## config.mk

```make
export PLATFORM = ihp-sg13g2
export DESIGN_NAME = imem_spi_loader_flat
export DESIGN_NICKNAME = d
export VERILOG_FILES = /design/src/rtl/imem_spi_loader_if.sv /design/src/rtl/imem_spi_loader.sv /design/src/flat_wrapper.sv
export SDC_FILE = /design/constraint.sdc
export NUM_CORES = 1
export LEC_CHECK = 0
export ABC_AREA = 1
export BUFFER_PORTS_ARGS = -buffer_cell sg13g2_buf_4
export CORE_AREA = 20 20 144 147
export DETAILED_ROUTE_END_ITERATION = 16
export DIE_AREA = 0 0 164 167
export GPL_TIMING_DRIVEN = 0
export PLACE_DENSITY = 0.51
export SYNTH_ARGS = -nofsm -noshare
export SYNTH_HDL_FRONTEND = slang
export SYNTH_SLANG_ARGS = --single-unit
```

## constraint.sdc

```tcl
create_clock -name clk -period 1.9 [get_ports clk]
set_input_delay 0.285 -clock clk [delete_from_list [all_inputs] [get_ports clk]]
set_output_delay 0.285 -clock clk [all_outputs]
set_load 0.01 [all_outputs]
```

## src/rtl/imem_spi_loader_if.sv

```systemverilog
// Pad-side serial pins plus the instruction-RAM write bus and loader status.
// The loader takes the master modport; the RAM/core side takes the slave modport.
interface imem_spi_loader_if #(
  parameter int ADDR_W = 4
);
  logic              sclk_in;
  logic              mosi_in;
  logic              cs_n_in;
  logic              wr_en;
  logic [ADDR_W-1:0] wr_addr;
  logic [15:0]       wr_data;
  logic              cpu_hold;
  logic              done;
  logic              err;
  logic [ADDR_W:0]   word_cnt;

  modport master (
    input  sclk_in, mosi_in, cs_n_in,
    output wr_en, wr_addr, wr_data, cpu_hold, done, err, word_cnt
  );

  modport slave (
    output sclk_in, mosi_in, cs_n_in,
    input  wr_en, wr_addr, wr_data, cpu_hold, done, err, word_cnt
  );
endinterface

```

## src/rtl/imem_spi_loader.sv

```systemverilog
// Serial program loader for the instruction RAM; holds the CPU until a frame loads cleanly.
// Define IMEM_LOADER_CKSUM_EN to require a trailing XOR checksum byte after the last word.
module imem_spi_loader #(
  parameter int         DEPTH_WORDS = 16,
  parameter int         ADDR_W      = 4,
  parameter int         SYNC_STAGES = 2,
  parameter logic [7:0] CMD_LOAD    = 8'hA5
) (
  input  logic              clk,
  input  logic              rst_n,
  imem_spi_loader_if.master bus
);

`ifdef IMEM_LOADER_CKSUM_EN
  localparam bit CKSUM_EN = 1'b1;
`else
  localparam bit CKSUM_EN = 1'b0;
`endif

  localparam logic [ADDR_W:0] LAST_WORD = (ADDR_W+1)'(DEPTH_WORDS - 1);

  typedef enum logic [2:0] {IDLE, CMD, HI, LO, FULL, DONE, ERR, CKS} state_t;

  state_t                   state, state_nx;
  logic [SYNC_STAGES-1:0]   sclk_sync, mosi_sync, cs_sync;
  logic                     sclk_d, cs_d;
  logic                     sclk_s, mosi_s, cs_s;
  logic                     sclk_rise, cs_fall, cs_rise;
  logic [7:0]               shreg;
  logic [2:0]               bit_cnt;
  logic [7:0]               byte_val;
  logic                     byte_done;
  logic                     frame_start, has_word;
  logic                     wr_go_p0, wr_en_p1;
  logic [ADDR_W-1:0]        wr_addr_q;
  logic [15:0]              wr_data_q;
  logic [ADDR_W:0]          word_cnt_q;
  logic [7:0]               cks_acc;

  // Stage: pad synchronisers and edge detectors
  always_ff @(posedge clk or negedge rst_n) begin
    if (!rst_n) begin
      sclk_sync <= '0;
      mosi_sync <= '0;
      cs_sync   <= '1;
      sclk_d    <= 1'b0;
      cs_d      <= 1'b1;
    end else begin
      sclk_sync <= {sclk_sync[SYNC_STAGES-2:0], bus.sclk_in};
      mosi_sync <= {mosi_sync[SYNC_STAGES-2:0], bus.mosi_in};
      cs_sync   <= {cs_sync[SYNC_STAGES-2:0], bus.cs_n_in};
      sclk_d    <= sclk_s;
      cs_d      <= cs_s;
    end
  end

  assign sclk_s    = sclk_sync[SYNC_STAGES-1];
  assign mosi_s    = mosi_sync[SYNC_STAGES-1];
  assign cs_s      = cs_sync[SYNC_STAGES-1];
  assign sclk_rise = sclk_s & ~sclk_d & ~cs_s;
  assign cs_fall   = ~cs_s & cs_d;
  assign cs_rise   = cs_s & ~cs_d;

  // Stage: byte assembly, MSB first
  always_ff @(posedge clk or negedge rst_n) begin
    if (!rst_n) begin
      shreg   <= '0;
      bit_cnt <= '0;
    end else if (cs_s) begin
      bit_cnt <= '0;
    end else if (sclk_rise) begin
      shreg   <= byte_val;
      bit_cnt <= bit_cnt + 3'd1;
    end
  end

  assign byte_val    = {shreg[6:0], mosi_s};
  assign byte_done   = sclk_rise && (bit_cnt == 3'd7);
  assign frame_start = cs_fall && (state == IDLE || state == DONE || state == ERR);
  // A write still in flight counts as a completed word for the boundary check.
  assign has_word    = (word_cnt_q != '0) || wr_go_p0 || wr_en_p1;

  always_ff @(posedge clk or negedge rst_n) begin
    if (!rst_n) state <= IDLE;
    else        state <= state_nx;
  end

  always_comb begin
    state_nx = state;
    case (state)
      IDLE, DONE, ERR: if (cs_fall) state_nx = CMD;
      CMD: begin
        if (cs_rise)        state_nx = ERR;
        else if (byte_done) state_nx = (byte_val == CMD_LOAD) ? HI : ERR;
      end
      HI: begin
        if (cs_rise)        state_nx = (!CKSUM_EN && has_word && bit_cnt == 3'd0) ? DONE : ERR;
        else if (byte_done) state_nx = LO;
      end
      LO: begin
        if (cs_rise)        state_nx = ERR;
        else if (byte_done) state_nx = (word_cnt_q != LAST_WORD) ? HI : (CKSUM_EN ? CKS : FULL);
      end
      CKS: begin
        if (cs_rise)        state_nx = ERR;
        else if (byte_done) state_nx = (byte_val == cks_acc) ? FULL : ERR;
      end
      FULL: if (cs_rise) state_nx = DONE;
      default: state_nx = IDLE;
    endcase
  end

  always_comb begin
    bus.done     = (state == DONE);
    bus.err      = (state == ERR);
    bus.cpu_hold = (state != DONE);
  end

  // Stage: word latch -> write strobe -> count update, one clk apart
  always_ff @(posedge clk or negedge rst_n) begin
    if (!rst_n) begin
      wr_go_p0   <= 1'b0;
      wr_en_p1   <= 1'b0;
      wr_addr_q  <= '0;
      wr_data_q  <= '0;
      word_cnt_q <= '0;
      cks_acc    <= '0;
    end else begin
      wr_go_p0 <= byte_done && (state == LO);
      wr_en_p1 <= wr_go_p0;
      if (wr_go_p0) wr_addr_q <= word_cnt_q[ADDR_W-1:0];
      if (byte_done && state == HI) begin
        wr_data_q[15:8] <= byte_val;
        cks_acc         <= cks_acc ^ byte_val;
      end
      if (byte_done && state == LO) begin
        wr_data_q[7:0] <= byte_val;
        cks_acc        <= cks_acc ^ byte_val;
      end
      if (frame_start) begin
        word_cnt_q <= '0;
        cks_acc    <= '0;
      end else if (wr_en_p1) begin
        word_cnt_q <= word_cnt_q + (ADDR_W+1)'(1);
      end
    end
  end

  assign bus.wr_en    = wr_en_p1;
  assign bus.wr_addr  = wr_addr_q;
  assign bus.wr_data  = wr_data_q;
  assign bus.word_cnt = word_cnt_q;

endmodule
```

## src/flat_wrapper.sv

```systemverilog
// flat-port wrapper written by rule: the top's interface ports become plain ports
module imem_spi_loader_flat 
#(
  parameter int         DEPTH_WORDS = 16,
  parameter int         ADDR_W      = 4,
  parameter int         SYNC_STAGES = 2,
  parameter logic [7:0] CMD_LOAD    = 8'hA5
)
  (clk, rst_n, bus_sclk_in, bus_mosi_in, bus_cs_n_in, bus_wr_en, bus_wr_addr, bus_wr_data, bus_cpu_hold, bus_done, bus_err, bus_word_cnt);
  imem_spi_loader_if #(.ADDR_W(ADDR_W)) bus_i ();
  input  logic clk;
  input  logic rst_n;
  input wire logic [$bits(bus_i.sclk_in)-1:0] bus_sclk_in;
  input wire logic [$bits(bus_i.mosi_in)-1:0] bus_mosi_in;
  input wire logic [$bits(bus_i.cs_n_in)-1:0] bus_cs_n_in;
  output wire logic [$bits(bus_i.wr_en)-1:0] bus_wr_en;
  output wire logic [$bits(bus_i.wr_addr)-1:0] bus_wr_addr;
  output wire logic [$bits(bus_i.wr_data)-1:0] bus_wr_data;
  output wire logic [$bits(bus_i.cpu_hold)-1:0] bus_cpu_hold;
  output wire logic [$bits(bus_i.done)-1:0] bus_done;
  output wire logic [$bits(bus_i.err)-1:0] bus_err;
  output wire logic [$bits(bus_i.word_cnt)-1:0] bus_word_cnt;
  assign bus_i.sclk_in = bus_sclk_in;
  assign bus_i.mosi_in = bus_mosi_in;
  assign bus_i.cs_n_in = bus_cs_n_in;
  assign bus_wr_en = bus_i.wr_en;
  assign bus_wr_addr = bus_i.wr_addr;
  assign bus_wr_data = bus_i.wr_data;
  assign bus_cpu_hold = bus_i.cpu_hold;
  assign bus_done = bus_i.done;
  assign bus_err = bus_i.err;
  assign bus_word_cnt = bus_i.word_cnt;
  imem_spi_loader #(.DEPTH_WORDS(DEPTH_WORDS), .ADDR_W(ADDR_W), .SYNC_STAGES(SYNC_STAGES), .CMD_LOAD(CMD_LOAD)) u_core (.clk(clk), .rst_n(rst_n), .bus(bus_i));
endmodule
```

==> results of run 1 <==
[per-stage QoR]
stage                     total power [mW]  area (um2)  util, %
after floorplan                       2.05        4470        -
after global placement                2.15        4940     33.0
after detailed placement              2.17        5050     33.7
after CTS                             2.59        5180     34.6
after global routing                  2.69        5180     34.6
final                                 2.57        5180     34.6
[cell usage in the layout, fill, tap and decap left out, drive strengths merged]
cell type	count
nor4	2
nor3	12
buf	62
inv	32
nand2b	6
nand3	10
o21ai	31
nand4	1
nor2b	3
xor2	2
mux2	2
nor2	28
xnor2	6
dfrbpq	56
nand2	57
a21oi	12
[power by group through the flow]
stage	clock network (mW)	registers [mW]	logic (mW)
5_1_grt	0.481	1.79	0.415
4_1_cts	0.441	1.78	0.369
3_3_place_gp	0	1.80	0.351
3_5_place_dp	0	1.80	0.369
2_1_floorplan	0	1.79	0.262
6_report	0.424	1.78	0.365
[layer usage]
layer	vias to the layer above	track usage, %
Metal5	-	0
Metal4	0	0
Metal3	11	7.11
Metal2	835	9.75
Metal1	1009	-
[kinds of logic (layout without fill, tap and decap cells)]
kind of cell	after synthesis	after routing	synth area share, %
AO/OA/AOI/OAI	43	43	8.74
XOR/XNOR	8	8	2.60
buffers and inverters	37	94	5.16
flip-flops	56	56	61.4
multiplexers	2	2	0.813
AND/OR/NAND/NOR	119	119	21.3
[worst max path at each step]
stage	startpoint	endpoint	slack (ns)	cells after the start
after floorplan	u_core.state[1]	u_core.cks_acc[4]	0.92	9
after CTS	u_core.cs_sync[1]	u_core.cks_acc[0]	0.46	11
after global routing	u_core.cs_sync[1]	u_core.cks_acc[5]	0.31	12
after global placement	u_core.state[1]	u_core.cks_acc[4]	0.62	9
after detailed placement	u_core.cs_sync[1]	u_core.cks_acc[0]	0.47	11
final	u_core.cs_sync[1]	u_core.cks_acc[4]	0.48	12
[layout make-up]
cell class                      count  area [um2]
Buffer                              5        50.8
Multi-Input combinational cell    172        1490
Timing Repair Buffer               48         588
Inverter                           32         180
Sequential cell                    56        2740
Clock buffer                        9         131
Fill cell                         990        9800
[sequential cells by signal, indices dropped and copies added (netlist names), 2 cells and up]
| register | count |
|---|---|
| u_core.bus.wr_data | 16 |
| u_core.cks_acc | 8 |
| u_core.shreg | 7 |
| u_core.bus.word_cnt | 5 |
| u_core.bus.wr_addr | 4 |
| u_core.bit_cnt | 3 |
| u_core.state | 3 |
| u_core.cs_sync | 2 |
| u_core.mosi_sync | 2 |
| u_core.sclk_sync | 2 |
[worst register-to-register path, stage delays in order, from the launching register on]
cell and delay [ns]:
dfrbpq_1 0.23, nand3_1 0.10, buf_4 0.11, nor2_2 0.09, nand2_2 0.09, buf_1 0.18
nand2_2 0.07, inv_2 0.07, nand2_2 0.05, buf_1 0.17, inv_2 0.05, nand2_1 0.04
o21ai_1 0.05
==> flow_metrics.env, run 1 <==
export IMPL_drtIter0Drc=85
export IMPL_regToRegStartpoint="u_core.cs_sync[1]"
export IMPL_hpwl_mm=6.10
export IMPL_crit_buf_inv=5
export IMPL_setup_viol=0
export IMPL_min_from="bus_mosi_in"
export IMPL_yosysWarnings=1
export IMPL_synthTopCellsByArea="dfrbpq_1 (61%), nand2_1 (8.6%), o21ai_1 (6.3%)"
export IMPL_clkPwrFrac_pct=16.5
export IMPL_p_int_mw=2.04
export IMPL_drv_slew=0
export IMPL_finClkSkew_ns=0.00680
export IMPL_top_layer="Metal4"
export IMPL_antenna_found_initial=0
export IMPL_taps=0
export IMPL_cts_sink_count=56
export IMPL_grt_max_degree=9
export IMPL_r2r_cells=12
export IMPL_ctsResizeCount=0
export IMPL_whs_path_depth=1
export IMPL_drive_above_1_share_pct=16.1
export IMPL_place_inst=313
export IMPL_critical_path_max_fanout=8
export IMPL_finalCritPeriodShare_pct=74.7
export IMPL_tns_ns=0
export IMPL_ant_nets=0
export IMPL_wl_mm=7.94
export IMPL_wl_metal3_mm=3.79
export IMPL_grt_pass1_wl_mm=12.8
export IMPL_gp_congestion=0.490
export IMPL_cts_tree="done"
export IMPL_metal2_length_mm=4.11
export IMPL_die_h_um=167
export IMPL_worst_ep_arrival_time_ns=1.54
export IMPL_syn_nets=270
export IMPL_synth_main_ff_cell="dfrbpq_1"
export IMPL_yosys_cell_types_count=20
export IMPL_initial_core_util_pct=29.8
export IMPL_ioPinCount=34
export IMPL_synth_seq_area_share_pct=61.4
export IMPL_postCtsHoldBufs=0
export IMPL_syn_inst=265
export IMPL_max_stage_delay_ns=0.23
export IMPL_peakVddDrop_mv=6.70
export IMPL_fin_ws_ns=0.481
export IMPL_comb_power_share_pct=14.2
export IMPL_drv_fanout=0
export IMPL_rsz0062_at_grt="no"
export IMPL_wire_per_inst_um=24.7
export IMPL_root_buffer="buf_4"
export IMPL_fmax_mhz=705
export IMPL_timing_rr_end="u_core.cks_acc[4]"
export IMPL_cp_slowest_cell="dfrbpq_1"
export IMPL_clk_path_buf_depth=2
export IMPL_timing_hold_ws_ns=0.131
export IMPL_hold_class="in2reg"
export IMPL_crit_path_end_kind="flop"
export IMPL_finalCriticalPeriod_ns=1.42
export IMPL_synth_commonest_cells="dfrbpq_1 (56), nand2_1 (53), o21ai_1 (31)"
export IMPL_coreArea_um2=15000
export IMPL_maxCapViolCount=0
export IMPL_criticalPathCategory="reg2reg"
export IMPL_min_to="u_core.mosi_sync[0]"
export IMPL_yosysTopAreaCellShare_pct=61.4
export IMPL_r2r_slack_ns=0.48
export IMPL_viasPerCell=5.76
export IMPL_grt_overflow=0
export IMPL_finalNonFillerCells=322
export IMPL_drtPass1Iterations=4
export IMPL_synth_cell_area_um2=4470
export IMPL_clk_pin_slew_worst_paths_ns=0.05
export IMPL_rows=32
export IMPL_powerDensity_nw_per_um2=496
export IMPL_place_port_buffers=33
export IMPL_synth_top_cell_by_area="dfrbpq_1"
export IMPL_relSlewSlack_pct=89.6
export IMPL_worst_pin_slew_ns=0.260
export IMPL_hold_viol_final=0
export IMPL_antenna_cells=0
export IMPL_synth_most_common_cell="dfrbpq_1"
export IMPL_leakage_nw=632
export IMPL_cts_buffers=9
export IMPL_final_nets=329
export IMPL_ys_seq_elements=56
export IMPL_num_vias=1855
export IMPL_critPathLaunchType="flop"
export IMPL_crit_top_cell="nand2_2"
export IMPL_grt_pass1_vias=2019
export IMPL_post_cts_setup_buffers=0
export IMPL_pre_cts_slack_ns=0.466
export IMPL_sw_frac_of_total_pct=20.6
export IMPL_die_x_um=164
export IMPL_outcome="finished, final reports clean"
export IMPL_cp_top_family="buffers and inverters"
export IMPL_route_metal4_wl_um=47
export IMPL_grtUsageTotal_pct=4.15
export IMPL_syn_to_final_growth_pct=16.1
export IMPL_drc=0
export IMPL_worstPathCellList="nand3_1, buf_4, nor2_2, nand2_2, buf_1, nand2_2, inv_2, nand2_2, buf_1, inv_2, nand2_1, o21ai_1"
export IMPL_htreeDepth=3
export IMPL_crit_required_ns=2.02
export IMPL_p_seq_share_pct=69.3
export IMPL_dieArea_um2=27400
export IMPL_avgSynthCellArea_um2=16.8
export IMPL_switchingPower_mw=0.528
export IMPL_insertion_delay_ns=0.24
(Power assumes the default switching activity.)
==> run 2, diff against run 1 <==
--- a/config.mk
+++ b/config.mk
@@ -11,7 +11,7 @@
 export DETAILED_ROUTE_END_ITERATION = 16
 export DIE_AREA = 0 0 164 167
 export GPL_TIMING_DRIVEN = 0
-export PLACE_DENSITY = 0.51
+export PLACE_DENSITY = 0.53
 export SYNTH_ARGS = -nofsm -noshare
 export SYNTH_HDL_FRONTEND = slang
 export SYNTH_SLANG_ARGS = --single-unit
==> constraint.sdc (replaced) <==
create_clock -name clk -period 1.28 [get_ports clk]
set_input_delay 0.192 -clock clk [delete_from_list [all_inputs] [get_ports clk]]
set_output_delay 0.192 -clock clk [all_outputs]
set_load 0.01 [all_outputs]
==> run 2 against run 1 <==
  * Power increased by 50%
  * Clock-buffer cell count unchanged
  * Non-clock buffer count increased by 7
  * First-iteration DRC count decreased by 27%
  * Highest routed layer unchanged
  * Register-to-register slack got worse by 0.37 ns
  * Global-route usage about the same
  * Sequential share of layout area decreased by 0.99 points
  * Via count decreased by 0.49%
==> flow_metrics.env, run 2 (synthesis gave the netlist of run 1 again) <==
export IMPL_cts_buffers=9
export IMPL_fin_ws_ns=0.107
export IMPL_gp_congestion=0.489
export IMPL_max_stage_delay_ns=0.24
export IMPL_antenna_found_initial=0
export IMPL_finClkSkew_ns=0.00543
export IMPL_grt_pass1_vias=1982
export IMPL_grt_pass1_wl_mm=12.7
export IMPL_taps=0
export IMPL_final_cell_mix="dfrbpq_1 (52), nand2_1 (51), buf_4 (47)"
export IMPL_largest_register_ff_count=16
export IMPL_leakage_nw=629
export IMPL_peakVddDrop_mv=6.48
export IMPL_fmax_mhz=852
export IMPL_clk_pin_slew_worst_paths_ns=0.05
export IMPL_ant_nets=0
export IMPL_setup_viol=0
export IMPL_drc=0
export IMPL_wl_mm=7.91
export IMPL_metal2_length_mm=4.18
export IMPL_place_inst=313
export IMPL_rsz0062_at_grt="no"
export IMPL_relSlewSlack_pct=90.6
export IMPL_crit_path_end_kind="flop"
export IMPL_final_nets=336
export IMPL_finalCritPeriodShare_pct=91.7
export IMPL_rows=32
export IMPL_root_buffer="buf_4"
export IMPL_place_port_buffers=33
export IMPL_critical_path_max_fanout=8
export IMPL_worstPathCellList="nand2_2, a21oi_2, inv_1, nand4_1, buf_4, buf_2, nand2_2, buf_4, inv_2, nand2_1, o21ai_1"
export IMPL_drv_slew=0
export IMPL_wl_metal3_mm=3.67
export IMPL_crit_required_ns=1.39
export IMPL_ioPinCount=34
export IMPL_grt_max_degree=9
export IMPL_initial_core_util_pct=29.8
export IMPL_viasPerCell=5.61
export IMPL_mostFrequentLayoutCell="dfrbpq_1"
export IMPL_worst_ep_arrival_time_ns=1.28
export IMPL_drtPass1Iterations=4
export IMPL_insertion_delay_ns=0.24
export IMPL_finalNonFillerCells=329
export IMPL_wire_per_inst_um=24.0
export IMPL_cp_slowest_cell="dfrbpq_2"
export IMPL_coreArea_um2=15000
export IMPL_htreeDepth=3
export IMPL_clk_path_buf_depth=2
export IMPL_route_metal4_wl_um=55
export IMPL_drive_above_1_share_pct=20.7
export IMPL_num_vias=1846
export IMPL_criticalPathCategory="reg2reg"
export IMPL_maxCapViolCount=0
export IMPL_dieArea_um2=27400
export IMPL_cts_sink_count=56
export IMPL_worst_pin_slew_ns=0.237
export IMPL_postCtsHoldBufs=0
export IMPL_cts_tree="done"
export IMPL_critPathLaunchType="flop"
export IMPL_hold_class="in2reg"
export IMPL_finalCriticalPeriod_ns=1.17
export IMPL_cp_top_family="buffers and inverters"
export IMPL_antenna_cells=0
export IMPL_hpwl_mm=6.06
export IMPL_die_x_um=164
export IMPL_crit_buf_inv=5
export IMPL_grt_overflow=0
export IMPL_drtIter0Drc=62
export IMPL_outcome="finished, final reports clean"
export IMPL_syn_to_final_growth_pct=18.6
export IMPL_powerDensity_nw_per_um2=726
export IMPL_drv_fanout=0
export IMPL_die_h_um=167
export IMPL_hold_viol_final=0
export IMPL_pre_cts_slack_ns=-0.142
export IMPL_grtUsageTotal_pct=4.15
==> run 2: cell types whose count changed in the layout (fill, tap and decap cells not counted), moves of 2 or more <==
cell	change
nor2_2	+2
nand2_1	-2
nor2_1	-2
buf_2	+3
nand2_2	+2
dfrbpq_2	+4
buf_4	+3
dfrbpq_1	-4
==> run 2: cell type report <==
type                            instances  area [um2]
Fill cell                             975        9680
Sequential cell                        56        2750
Multi-Input combinational cell        172        1520
Timing Repair Buffer                   55         666
Inverter                               32         180
Clock buffer                            9         131
Buffer                                  5        50.8
==> run 2: per-stage QoR <==
stage | instance area, um2 | total power [mW] | TNS [ns] | hold WS (ns) | util (%)
2_1_floorplan | 4470 | 3.04 | 0 | 0.184 | -
3_3_place_gp | 4940 | 3.20 | 0 | 0.184 | 33.0
3_5_place_dp | 5050 | 3.22 | -1.34 | 0.184 | 33.7
4_1_cts | 5230 | 3.85 | 0 | 0.0256 | 34.9
5_1_grt | 5300 | 4.02 | 0 | 0.00697 | 35.4
6_report | 5300 | 3.84 | 0 | 0.0418 | 35.4
==> run 2: what timing repair did <==
| item | 4_1_cts | 5_1_grt |
|---|---|---|
| setup buffers | 3 | 4 |
| endpoints found under the hold margin | 0 | 0 |
| gates resized for setup | 7 | 10 |
| pin swaps | 1 | 2 |
| setup endpoints to repair | 25 | 20 |
==> run 2: path summary, 6_finish.rpt <==
path	startpoint	to	slack, ns	cells after the start
max	u_core.state[1]	u_core.cks_acc[4]	0.11	11
min	bus_sclk_in	u_core.sclk_sync[0]	0.04	1
max reg2reg	u_core.state[1]	u_core.cks_acc[4]	0.11	11
min reg2reg	u_core.mosi_sync[0]	u_core.mosi_sync[1]	0.20	0
max in group asynchronous	rst_n	u_core.bus.wr_data[2]	0.39	4
min in group asynchronous	rst_n	u_core.mosi_sync[1]	0.34	2
==> run 2: power by group <==
part / total [mW] / internal, mW / switching, mW
Clock: 0.614 / 0.260 / 0.354
Sequential: 2.67 / 2.56 / 0.109
Combinational: 0.563 / 0.238 / 0.325
Total: 3.84 / 3.06 / 0.788
==> run 2: metal layers <==
metal / up-vias / part of all wire [%] / GRT usage (%)
Metal3: 15 / 46 / 7.02
Metal1: 1025 / - / -
Metal5: - / 0 / 0
Metal4: 0 / 0.70 / 0
Metal2: 806 / 53 / 9.83
==> run 3, diff against run 2 <==
--- a/config.mk
+++ b/config.mk
@@ -5,7 +5,6 @@
 export SDC_FILE = /design/constraint.sdc
 export NUM_CORES = 1
 export LEC_CHECK = 0
-export ABC_AREA = 1
 export BUFFER_PORTS_ARGS = -buffer_cell sg13g2_buf_4
 export CORE_AREA = 20 20 144 147
 export DETAILED_ROUTE_END_ITERATION = 16
==> run 3 against run 2 <==
  * Synthesized cell count down 22%
  * Non-clock buffer count fell by 5
  * Die area unchanged
  * Via count fell by 12%
  * Sequential power up 1%
  * Setup slack better by 0.0098 ns
  * Worst hold slack got worse by 0.0051 ns
  * Clock power is 2% higher
  * Power up 0.42%
==> flow_metrics.env, run 3 <==
export IMPL_postCtsHoldBufs=0
export IMPL_drv_fanout=0
export IMPL_timing_rr_end="u_core.state[2]"
export IMPL_insertion_delay_ns=0.24
export IMPL_ant_nets=0
export IMPL_synth_main_ff_cell="dfrbpq_1"
export IMPL_min_from="bus_sclk_in"
export IMPL_critPathLaunchType="flop"
export IMPL_clk_path_buf_depth=2
export IMPL_synth_most_common_cell="dfrbpq_1"
export IMPL_worst_ep_arrival_time_ns=1.27
export IMPL_cp_slowest_cell="nand2b_1"
export IMPL_criticalPathCategory="reg2reg"
export IMPL_final_nets=273
export IMPL_hold_class="in2reg"
export IMPL_r2r_cells=6
export IMPL_die_x_um=164
export IMPL_rsz0062_at_grt="no"
export IMPL_viasPerCell=6.09
export IMPL_crit_top_cell="nand2b_1"
export IMPL_maxCapViolCount=0
export IMPL_synthMuxAreaShare_pct=11.3
export IMPL_finClkSkew_ns=0.00904
export IMPL_synth_seq_area_share_pct=61.2
export IMPL_grtUsageTotal_pct=3.74
export IMPL_metal2_length_mm=3.75
export IMPL_ioPinCount=34
export IMPL_synth_cell_area_um2=4480
export IMPL_critical_path_max_fanout=8
export IMPL_synthXorXnorAreaFrac_pct=7.78
export IMPL_worst_pin_slew_ns=0.278
export IMPL_root_buffer="buf_4"
export IMPL_min_to="u_core.sclk_sync[0]"
export IMPL_crit_required_ns=1.38
export IMPL_fin_ws_ns=0.116
export IMPL_cts_buffers=9
export IMPL_finalPower_mw=3.86
export IMPL_regToRegStartpoint="u_core.cs_sync[1]"
export IMPL_avgSynthCellArea_um2=21.7
export IMPL_synth_commonest_cells="dfrbpq_1 (56), mux2_1 (28), nor2_1 (21)"
export IMPL_wl_metal3_mm=3.39
export IMPL_synthTopCellsByArea="dfrbpq_1 (61%), mux2_1 (11%), xor2_1 (5.8%)"
export IMPL_worstPathCellList="buf_1, nand2b_1, o21ai_1, a22oi_1, nand2b_1, a221oi_1"
export IMPL_cp_top_family="compound AO/OA/AOI/OAI gates"
export IMPL_antenna_found_initial=0
export IMPL_taps=0
export IMPL_hpwl_mm=5.27
export IMPL_stdcell_area_um2=5300
export IMPL_powerDensity_nw_per_um2=728
export IMPL_relSlewSlack_pct=88.9
export IMPL_max_stage_delay_ns=0.20
export IMPL_die_h_um=167
export IMPL_leakage_nw=635
export IMPL_dieArea_um2=27400
export IMPL_pre_cts_slack_ns=-0.516
export IMPL_coreArea_um2=15000
export IMPL_grt_pass1_wl_mm=11.2
export IMPL_cts_tree="done"
export IMPL_grt_pass1_vias=1700
export IMPL_yosysWarnings=1
export IMPL_ys_seq_elements=56
export IMPL_hold_viol_final=0
export IMPL_yosysTopAreaCellShare_pct=61.2
export IMPL_mostFrequentLayoutCell="dfrbpq_1"
export IMPL_critical_path_startpoint="u_core.cs_sync[1]"
export IMPL_finalCriticalPeriod_ns=1.16
export IMPL_wire_per_inst_um=27.3
export IMPL_placed_area_um2=5060
export IMPL_initial_core_util_pct=29.9
export IMPL_crit_buf_inv=1
export IMPL_num_vias=1620
export IMPL_syn_nets=211
export IMPL_synth_simple_area_share_pct=14.6
export IMPL_gp_congestion=0.484
export IMPL_syn_to_final_growth_pct=18.3
export IMPL_whs_path_depth=1
export IMPL_crit_path_end_kind="flop"
export IMPL_clk_pin_slew_worst_paths_ns=0.05
export IMPL_drtIter0Drc=95
export IMPL_antenna_cells=0
export IMPL_grt_overflow=0
export IMPL_n_fill_cell=947
export IMPL_syn_inst=206
export IMPL_grt_max_degree=9
export IMPL_synth_compound_area_share_pct=3.48
export IMPL_fmax_mhz=859
export IMPL_final_cell_mix="dfrbpq_1 (53), buf_4 (43), mux2_1 (28)"
export IMPL_place_port_buffers=33
export IMPL_drv_slew=0
export IMPL_synth_comb_area_leader="simple AND/OR/NAND/NOR gates"
export IMPL_peakVddDrop_mv=10.1
export IMPL_outcome="finished, final reports clean"
export IMPL_finalCritPeriodShare_pct=90.9
export IMPL_setup_viol=0
export IMPL_drive_above_1_share_pct=22.6
export IMPL_wl_mm=7.25
export IMPL_htreeDepth=3
export IMPL_rows=32
export IMPL_synth_top_cell_by_area="dfrbpq_1"
export IMPL_largest_register_ff_count=16
export IMPL_drtPass1Iterations=4
export IMPL_route_metal4_wl_um=114
export IMPL_drc=0
export IMPL_cts_sink_count=56
export IMPL_r2r_slack_ns=0.12
export IMPL_yosys_cell_types_count=26
[run 3: cell count changes after synthesis, moves of 8 or more]
cell / previous run / this run
nand2_1: 53 / 14
mux2_1: 2 / 28
xor2_1: 2 / 18
o21ai_1: 31 / 4
nor3_1: 12 / 4
a21oi_1: 12 / 3
inv_1: 29 / 6
[run 3: cell families after synthesis]
family,Yosys count
flops,56
compound gates,14
simple gates,74
buf+inv,10
xor+xnor,24
mux,28
[run 3: power by group]
| group | switching (mW) | internal (mW) | total [mW] |
|---|---|---|---|
| Sequential | 0.162 | 2.55 | 2.71 |
| Combinational | 0.250 | 0.268 | 0.518 |
| Clock | 0.369 | 0.260 | 0.629 |
[run 3: layout make-up]
class,count,area (um2),share of cell area [%]
plain buffers,4,38.1,0.719
flip-flops and latches,56,2750,51.8
inverters,6,32.7,0.616
repair buffers,51,666,12.6
clock buffers,9,131,2.46
multi-input cells,140,1690,31.8
[run 3: timing repair]
item,4_1_cts,5_1_grt
endpoints found under the setup margin,24,19
resized for setup,8,8
setup buffers,4,0
pin swaps,2,2
[run 3: worst max-delay path by stage]
| stage | depth (start not counted) | end | slack (ns) |
|---|---|---|---|
| 2_1_floorplan | 5 | u_core.bus.wr_data[10] | 0.06 |
| 4_1_cts | 8 | u_core.bus.wr_data[7] | 0.03 |
| 3_5_place_dp | 6 | u_core.bus.wr_data[15] | -0.52 |
| 5_1_grt | 6 | u_core.state[2] | 0.02 |
| 3_3_place_gp | 5 | u_core.bus.wr_data[9] | -0.31 |
| 6_report | 6 | u_core.state[2] | 0.12 |
[run 3: metrics by stage]
step | cells | hold slack, ns | TNS [ns] | utilization (%)
2_1_floorplan | 206 | 0.184 | 0 | -
3_3_place_gp | 239 | 0.184 | -3.30 | 33.1
4_1_cts | 266 | 0.0192 | 0 | 35.2
3_5_place_dp | 253 | 0.184 | -7.00 | 33.8
6_report | 266 | 0.0367 | 0 | 35.4
5_1_grt | 266 | 0.00316 | 0 | 35.4
[run 3: routing by layer]
layer	track usage, %	vias to the layer above	share of wire (%)
Metal2	8.82	726	52
Metal1	-	870	-
Metal4	0	0	1.6
Metal3	6.36	24	47
Metal5	0	-	0
